`config.mk`:
```
export PLATFORM = ihp-sg13g2
export DESIGN_NAME = regfile_mp
export DESIGN_NICKNAME = d
export VERILOG_FILES = /design/src/rtl/regfile_mp_pkg.sv /design/src/rtl/regfile_mp.sv
export SDC_FILE = /design/constraint.sdc
export NUM_CORES = 1
export LEC_CHECK = 0
export BUFFER_PORTS_ARGS = -buffer_cell sg13g2_buf_1
export CORE_MARGIN = 22
export CORE_UTILIZATION = 47
export DETAILED_ROUTE_END_ITERATION = 8
export GPL_ROUTABILITY_DRIVEN = 0
export PLACE_DENSITY_LB_ADDON = 0.08
export SYNTH_ARGS = -nofsm -noshare
export SYNTH_HDL_FRONTEND = slang
export SYNTH_SLANG_ARGS = --single-unit
```
`constraint.sdc`:
```
create_clock -name clk -period 3.8 [get_ports clk]
set_input_delay 0.19 -clock clk [delete_from_list [all_inputs] [get_ports clk]]
set_output_delay 0.19 -clock clk [all_outputs]
set_load 0.02 [all_outputs]
```
`src/rtl/regfile_mp_pkg.sv`:
```
// Shared core types and defaults for the multi-ported register file.
package regfile_mp_pkg;

    localparam int DEF_NREGS = 32;
    localparam int DEF_XLEN  = 32;

    typedef logic [DEF_XLEN-1:0]          word_t;
    typedef logic [$clog2(DEF_NREGS)-1:0] regnum_t;

endpackage

```
`src/rtl/regfile_mp.sv`:
```
// Multi-read-port register file with a per-register busy scoreboard and a
// sequential zeroing pass (CLEAR) after reset or on request.
module regfile_mp
    import regfile_mp_pkg::*;
#(
    parameter int NREGS   = DEF_NREGS,
    parameter int XLEN    = DEF_XLEN,
    parameter int NRPORTS = 2,
    parameter int BYPASS  = 1,
    localparam int IW     = $clog2(NREGS)
) (
    input  logic                           clk,
    input  logic                           rst,
    input  logic                           clr_req,
    output logic                           ready,
    input  logic [NRPORTS-1:0][IW-1:0]     rd_idx,
    output logic [NRPORTS-1:0][XLEN-1:0]   rd_data,
    output logic [NRPORTS-1:0]             rd_busy,
    input  logic                           wr_en,
    input  logic [IW-1:0]                  wr_idx,
    input  logic [XLEN-1:0]                wr_data,
    input  logic                           rsv_en,
    input  logic [IW-1:0]                  rsv_idx
);

    typedef enum logic {
        S_CLEAR = 1'b0,
        S_READY = 1'b1
    } state_t;

    state_t            state_q, state_d;
    logic [IW-1:0]     cnt_q, cnt_d;
    logic [NREGS-1:0]  busy_q, busy_d;
    logic              ready_q, ready_d;

    logic              mem_we;
    logic [IW-1:0]     mem_waddr;
    logic [XLEN-1:0]   mem_wdata;
    logic [XLEN-1:0]   mem [NREGS];

    // Write/reserve only take effect when operating and not being cleared;
    // index 0 is hardwired to zero and never tracked.
    logic wr_ok, rsv_ok;
    assign wr_ok  = (state_q == S_READY) && !clr_req && wr_en  && (wr_idx  != '0);
    assign rsv_ok = (state_q == S_READY) && !clr_req && rsv_en && (rsv_idx != '0);

    // State, clear counter, scoreboard and ready flag; async active-low reset.
    always_ff @(posedge clk or negedge rst) begin
        if (!rst) begin
            state_q <= S_CLEAR;
            cnt_q   <= IW'(1);
            busy_q  <= '0;
            ready_q <= 1'b0;
        end else begin
            state_q <= state_d;
            cnt_q   <= cnt_d;
            busy_q  <= busy_d;
            ready_q <= ready_d;
        end
    end

    // Next-state: walk the clear counter, or update the scoreboard in READY.
    always_comb begin
        state_d = state_q;
        cnt_d   = cnt_q;
        busy_d  = busy_q;
        case (state_q)
            S_CLEAR: begin
                busy_d = '0;
                if (cnt_q == IW'(NREGS - 1)) state_d = S_READY;
                else                         cnt_d   = cnt_q + IW'(1);
            end
            S_READY: begin
                if (clr_req) begin
                    state_d = S_CLEAR;
                    cnt_d   = IW'(1);
                    busy_d  = '0;
                end else begin
                    // Reserve is applied after the write so it wins on a tie.
                    if (wr_ok)  busy_d[wr_idx]  = 1'b0;
                    if (rsv_ok) busy_d[rsv_idx] = 1'b1;
                end
            end
            default: begin
                state_d = S_CLEAR;
                cnt_d   = IW'(1);
                busy_d  = '0;
            end
        endcase
    end

    // Outputs: registered ready and the single array write port (clear or user).
    always_comb begin
        ready_d   = (state_d == S_READY);
        mem_we    = 1'b0;
        mem_waddr = wr_idx;
        mem_wdata = wr_data;
        if (state_q == S_CLEAR) begin
            mem_we    = 1'b1;
            mem_waddr = cnt_q;
            mem_wdata = '0;
        end else if (wr_ok) begin
            mem_we = 1'b1;
        end
    end

    assign ready = ready_q;

    // Storage array; deliberately not reset, the CLEAR pass zeroes it.
    always_ff @(posedge clk) begin
        if (mem_we) mem[mem_waddr] <= mem_wdata;
    end

    // Combinational read ports; all zero while clearing since the array
    // may still hold stale data there.
    for (genvar p = 0; p < NRPORTS; p++) begin : g_rd
        logic rd_ok, rd_byp;
        assign rd_ok      = (state_q == S_READY) && (rd_idx[p] != '0);
        assign rd_byp     = (BYPASS != 0) && wr_en && (wr_idx == rd_idx[p]);
        assign rd_data[p] = !rd_ok ? '0 : (rd_byp ? wr_data : mem[rd_idx[p]]);
        assign rd_busy[p] = rd_ok && busy_q[rd_idx[p]];
    end

endmodule

```
==> out/metrics.cfg, run 1 <==
[worst_setup_path]
ff2ff_setup_slack_ns=1.16
path_depth=8
crit_buf_inv=3
cpLargestDelayFamily=compound AO/OA/AOI/OAI gates
worst_ep_required_time_ns=3.61
crit_path_top_delay_cell=nor3_1
crit_top_cell=buf_1
startpoint_type=input pin
worstPathArrival_ns=3.11
crit_type=input pin to output port
cpPeakStageDelay_ns=1.10
end_kind=output port
worstReg2RegEnd=mem[1][25]
crit_start=rd_idx[3]
path_cells=buf_1 -> buf_1 -> nor3_1 -> a21o_1 -> a221oi_1 -> a221oi_1 -> a21o_1 -> buf_1
rr_startpoint=ready
worstRegToRegCells=8
critPathMaxFanout=8
endpoint=rd_data[30]

[clocking]
hold_buffers=19
cts.path.max_buffers=4
insertion_delay_ns=0.43
root_buffer=buf_16
cts.clk_slew.worst_paths_ns=0.02
cts_buffers=182
clock_sinks=1062
cts_tree=built
htreeDepth=5
cts-resized-gates=0
cts_setup_buffers=0

[die]
die_h_um=529.2
num_tap_cells=0
fp.dieW_um=529.2
rows=128
fp.dieArea_um2=280100
start_util_pct=47.17
core_um2=234600
top_level_ports=124

[power_and_ir_drop]
internal_power_uw=29880
p_sw_uw=9377
peakVddDrop_mv=22.86
p_comb_share_pct=19.9
clockPowerShare_pct=27.7
seqPwrFrac_pct=52.4
netSwitchingFraction_pct=23.88
power_density_nw_per_um2=316.5
p_leak_uw=7.643

[run_status]
failed_checks=fanout limit
outcome=finished with violations

[placed_design]
pre_cts_ws_ns=0.2721
dp_hpwl_mm=233.8
io_buffers=123
dpl.cell_count=6349

[yosys]
yosysUniqueCellTypes=36
syn_area_per_cell_um2=21.85
synth_compound_area_share_pct=8.289
ys_seq_elements=1062
synth_comb_area_leader=multiplexers
yosysWarnings=1
synth-xor-area-share_pct=0.1443
muxShareOfSynthArea_pct=26.68
synthCells=5065
synth_area_um2=110600
synthSimpleGateAreaFrac_pct=9.170
ys_seq_area_share_pct=47.02

[sta]
worst_slew_pin_slew_ns=1.363
post-route-period-util_pct=86.85
drv_fanout=2
worst_slack_ns=0.4998
final_max_slew_viol_count=0
fin_crit_ns=3.300
grt_setup_unrepaired=false
setup_violations=0
finalHoldViolCount=0
finalClockSkew_ns=0.01744
tns_ns=0
relSlewSlack_pct=45.63
holdWs_ns=0.1207
fmax_ghz=0.3030

[layout]
mostFrequentLayoutCells=1062 x dfrbpq_1, 1024 x tiehi, 825 x mux2_1, 780 x buf_1, 743 x nand2_1
seq_area_um2=52030
instances_no_fill=6564
syn_to_final_growth_pct=12.13
multiInputGateArea_um2=49010
fillCellCount=12600
final_common_cell=dfrbpq_1
drive_above_1_share_pct=4.682
final_nets=6610

[detailed_routing]
wire_per_inst_um=46.49
wl_metal3_mm=145.2
wl_metal2_mm=147.3
via_count=45120
drc=0
finalWirelength_mm=305.2
dr_wl_metal4_mm=12.50
first_pass_iters=7
dr.first_iter.drc_count=2981
detail-route-antenna-nets=0
viasPerCell=6.874

[flow_run]
drv_cap=0

[global_routing]
grt_remaining_overflow=0
grt_usage_pct=13.80
grt_pass1_vias=45650
grt_max_degree=17
grt_pass1_wl_mm=420.9
antenna_found_initial=3

[worst_hold_path]
hold_path_class=input pin to flop

[cell families after synthesis]
logic type	Yosys count
AOI/OAI and AO/OA	917
and+or+nand+nor	1236
xor gates and xnor gates	11
muxes	1207
other	1
DFF	1062
buffers and inverters	631
[worst min path at each step]
stage	endpoint	slack [ns]	start	cells after the start
floorplan	mem[0][11]	0.26	mem[0][11]	1
CTS	mem[15][22]	0.002	wr_data[22]	3
detailed placement	busy_q[0]	0.28	busy_q[0]	1
finish	mem[15][27]	0.12	wr_data[27]	3
global route	mem[5][21]	0.01	wr_data[21]	3
global placement	mem[0][30]	0.27	mem[0][30]	1
[Yosys cell counts (all sizes together)]
master,count,area (um2)
a21o,75,952.6
a21oi,36,326.6
a221oi,68,987.0
a22oi,118,1280
and2,85,771.1
and4,38,551.6
buf,615,9522
dfrbpq,1062,52030
inv,16,87.09
mux2,825,14970
mux4,382,14560
nand2,743,5392
nand2b,54,555.2
nand3,63,571.5
nand3b,6,76.20
nand4,42,457.2
nor2,110,809.2
nor2b,14,127.0
nor3,46,439.1
nor4,19,228.6
o21ai,620,5625
or2,12,114.3
or3,3,38.10
or4,1,14.52
tiehi,1,7.258
xnor2,7,101.6
xor2,4,58.06
[layout make-up]
class                      count  area share (%)
multi-input combinational   3371           39.50
tie                         1024           5.990
inverter                      16         0.07020
sequential                  1062           41.93
antenna                        7         0.03071
clock inverter                 1        0.005850
timing repair buffer         896           5.632
clock buffer                 187           6.837
[stage by stage]
step,cell area [um2],utilization (%),total power (uW)
floorplan,118100,-,26450
global placement,115200,49.12,28260
detailed placement,115200,49.12,28350
CTS,124000,52.87,39160
global route,124000,52.88,40520
finish,124100,52.89,39270
[worst min-delay path, cell delays in order]
cell and delay (ns):
buf_1 0.12, nand2_1 0.11, o21ai_1 0.08
[state kept, by name, summed over array words and instances, names as in the netlist]
name    cells
ready       1
mem      1024
busy_q     32
cnt_q       5
[per-layer routing]
metal / part of all wire [%] / global-route usage, %
Metal5: 0.066 / 0.02763
Metal4: 4.1 / 0.6125
Metal3: 48 / 23.76
Metal2: 48 / 31.52
[power by group through the flow]
stage               registers (uW)  clock network [uW]  logic [uW]
floorplan                    20100                   0        6380
global placement             20600                   0        7630
detailed placement           20700                   0        7680
CTS                          20500               10900        7740
global route                 20800               11300        8400
finish                       20600               10900        7800
Note: power is estimated with default switching activity, not from simulation.
==> inputs of run 2 (changes only) <==
--- a/config.mk
+++ b/config.mk
@@ -8,6 +8,7 @@
 export BUFFER_PORTS_ARGS = -buffer_cell sg13g2_buf_1
 export CORE_MARGIN = 22
 export CORE_UTILIZATION = 47
+export CTS_CLUSTER_SIZE = 4
 export DETAILED_ROUTE_END_ITERATION = 8
 export GPL_ROUTABILITY_DRIVEN = 0
 export PLACE_DENSITY_LB_ADDON = 0.08
==> constraint.sdc (replaced) <==
create_clock -name clk -period 4.1 [get_ports clk]
set_input_delay 0.205 -clock clk [delete_from_list [all_inputs] [get_ports clk]]
set_output_delay 0.205 -clock clk [all_outputs]
set_load 0.02 [all_outputs]
==> run 2 against run 1 <==
Net effect: the flow still finishes with violations (fanout limit); die area unchanged; first-iteration DRC count decreased by 1.2%; register-to-register slack better by 0.20 ns; non-clock buffer count fell by 44; count of clock-buffer cells in the layout rose by 190; sequential share of layout area is 2.6 points lower; total power grew 13%; worst hold slack better by 0.0084 ns; clock power grew 66%; via count is 1.0% higher; cell area is 6.6% higher; combinational power is 8.1% lower; largest power group unchanged.
==> out/metrics.cfg, run 2 (same netlist as run 1, synthesis figures left out) <==
[run_status]
outcome=finished with violations
failed_checks=fanout limit

[sta]
fmax_ghz=0.2942
post-route-period-util_pct=82.90
drv_fanout=2  ; unchanged
relSlewSlack_pct=46.56  ; +0.92 points
final_max_slew_viol_count=0  ; unchanged
tns_ns=0  ; unchanged
finalHoldViolCount=0  ; unchanged
worst_slew_pin_slew_ns=1.340  ; -0.02317 ns
finalClockSkew_ns=0.01365  ; -0.003787 ns
fin_crit_ns=3.399
grt_setup_unrepaired=false
setup_violations=0  ; unchanged

[placed_design]
dp_hpwl_mm=227.2  ; -2.8%
dpl.cell_count=6307  ; -0.66%
io_buffers=123  ; unchanged

[worst_setup_path]
critPathMaxFanout=8  ; unchanged
crit_type=flop to output port
ff2ff_setup_slack_ns=1.36  ; +0.20 ns
worstPathArrival_ns=3.19  ; +0.08 ns
worst_ep_required_time_ns=3.89  ; +0.28 ns
startpoint_type=flop
end_kind=output port

[clocking]
insertion_delay_ns=0.44  ; about the same
cts-resized-gates=0  ; unchanged
cts_setup_buffers=0  ; unchanged
cts.clk_slew.worst_paths_ns=0.02  ; about the same
root_buffer=buf_16
htreeDepth=6  ; +1
cts_buffers=347  ; +91%
clock_sinks=1062  ; unchanged
hold_buffers=18  ; -1
cts.path.max_buffers=4  ; unchanged
cts_tree=built

[global_routing]
grt_max_degree=17  ; unchanged
grt_usage_pct=13.70  ; -0.097 points
grt_remaining_overflow=0  ; unchanged
antenna_found_initial=5  ; +2
grt_pass1_vias=45840  ; +0.42%
grt_pass1_wl_mm=419.7  ; -0.29%

[die]
num_tap_cells=0  ; unchanged
fp.dieArea_um2=280100  ; unchanged
start_util_pct=47.17  ; unchanged
fp.dieW_um=529.2  ; unchanged
die_h_um=529.2  ; unchanged
top_level_ports=124  ; unchanged
rows=128  ; unchanged
core_um2=234600  ; unchanged

[detailed_routing]
via_count=45570  ; +1.0%
viasPerCell=6.790  ; -1.2%
drc=0  ; unchanged
finalWirelength_mm=303.9  ; -0.41%
dr.first_iter.drc_count=2944  ; -1.2%
first_pass_iters=5  ; -2
wire_per_inst_um=45.29  ; -2.6%
detail-route-antenna-nets=0  ; unchanged

[power_and_ir_drop]
power_density_nw_per_um2=335.2  ; +5.9%
peakVddDrop_mv=11.13  ; -51%
p_leak_uw=7.380  ; -3.5%

[layout]
syn_to_final_growth_pct=19.57
final_common_cell=dfrbpq_1
top_register=mem
largest_register_ffs=1024  ; unchanged
final_nets=6731  ; +1.8%
mostFrequentLayoutCells=1062 x dfrbpq_1, 1024 x tiehi, 825 x mux2_1, 749 x buf_1, 743 x nand2_1
drive_above_1_share_pct=7.250  ; +2.6 points
instances_no_fill=6711  ; +2.2%
biggestRegsByFlops=mem x1024, busy_q x32, cnt_q x5

[worst_hold_path]
hold_path_class=input pin to flop

[flow_run]
drv_cap=0  ; unchanged

## run 2: cell types whose count changed in the layout (fill, tap and decap cells not counted), sizes merged
cell         before   now
buf            1063  1211
dlygate4sd3      20    18
antennanp         7     8
## run 2: per-stage QoR
stage               worst slack, ns  instance area [um2]  hold WS [ns]  power [uW]  utilization (%)
finish                       0.7012               132300        0.1292       44340            56.40
global route                 0.4224               132300       0.02340       45580            56.38
CTS                          0.6250               132300      0.005331       44240            56.38
detailed placement           0.9039               114900        0.2782       26220            48.96
global placement             0.9657               114900        0.2755       26130            48.96
floorplan                     2.600               118100        0.2643       24520                -
## run 2: worst max-delay path, stage by stage (launching register included)
cell and delay, ns:
dfrbpq_1 0.25, buf_1 0.24, inv_1 0.25, a21oi_1 0.32, o21ai_1 0.73, buf_4 0.30
a221oi_1 0.35, a21o_1 0.17, buf_1 0.13
## run 2: area by class of cell
class | count | area (um2)
flip-flops and latches | 1062 | 52030
fillers | 11980 | 102300
diodes | 8 | 43.55
clock inverters | 1 | 7.258
multi-input cells | 3371 | 49010
inverters | 16 | 87.09
clock buffers | 377 | 17100
repair buffers | 852 | 6595
tie cells | 1024 | 7432
## run 2: final timing paths
path	startpoint	end	depth (start not counted)
hold / removal	wr_data[28]	mem[1][28]	3
hold reg to reg	busy_q[0]	busy_q[0]	1
min in group asynchronous	rst	busy_q[1]	2
setup / recovery	ready	rd_data[59]	8
max in group asynchronous	rst	busy_q[15]	5
setup reg to reg	ready	mem[19][25]	7
## run 2: where the power goes
group	total, uW	internal (uW)	switching [uW]
logic	7170	3340	3840
clock network	18100	13300	4760
registers	19100	17700	1350
total	44300	34400	9950
## run 2: per-layer routing
layer	part of all wire [%]	wire length [um]	global-route usage, %
Metal2	49	147700	31.79
Metal3	46	141000	23.14
Metal4	4.8	14700	0.7084
Metal5	0.18	544	0.008410
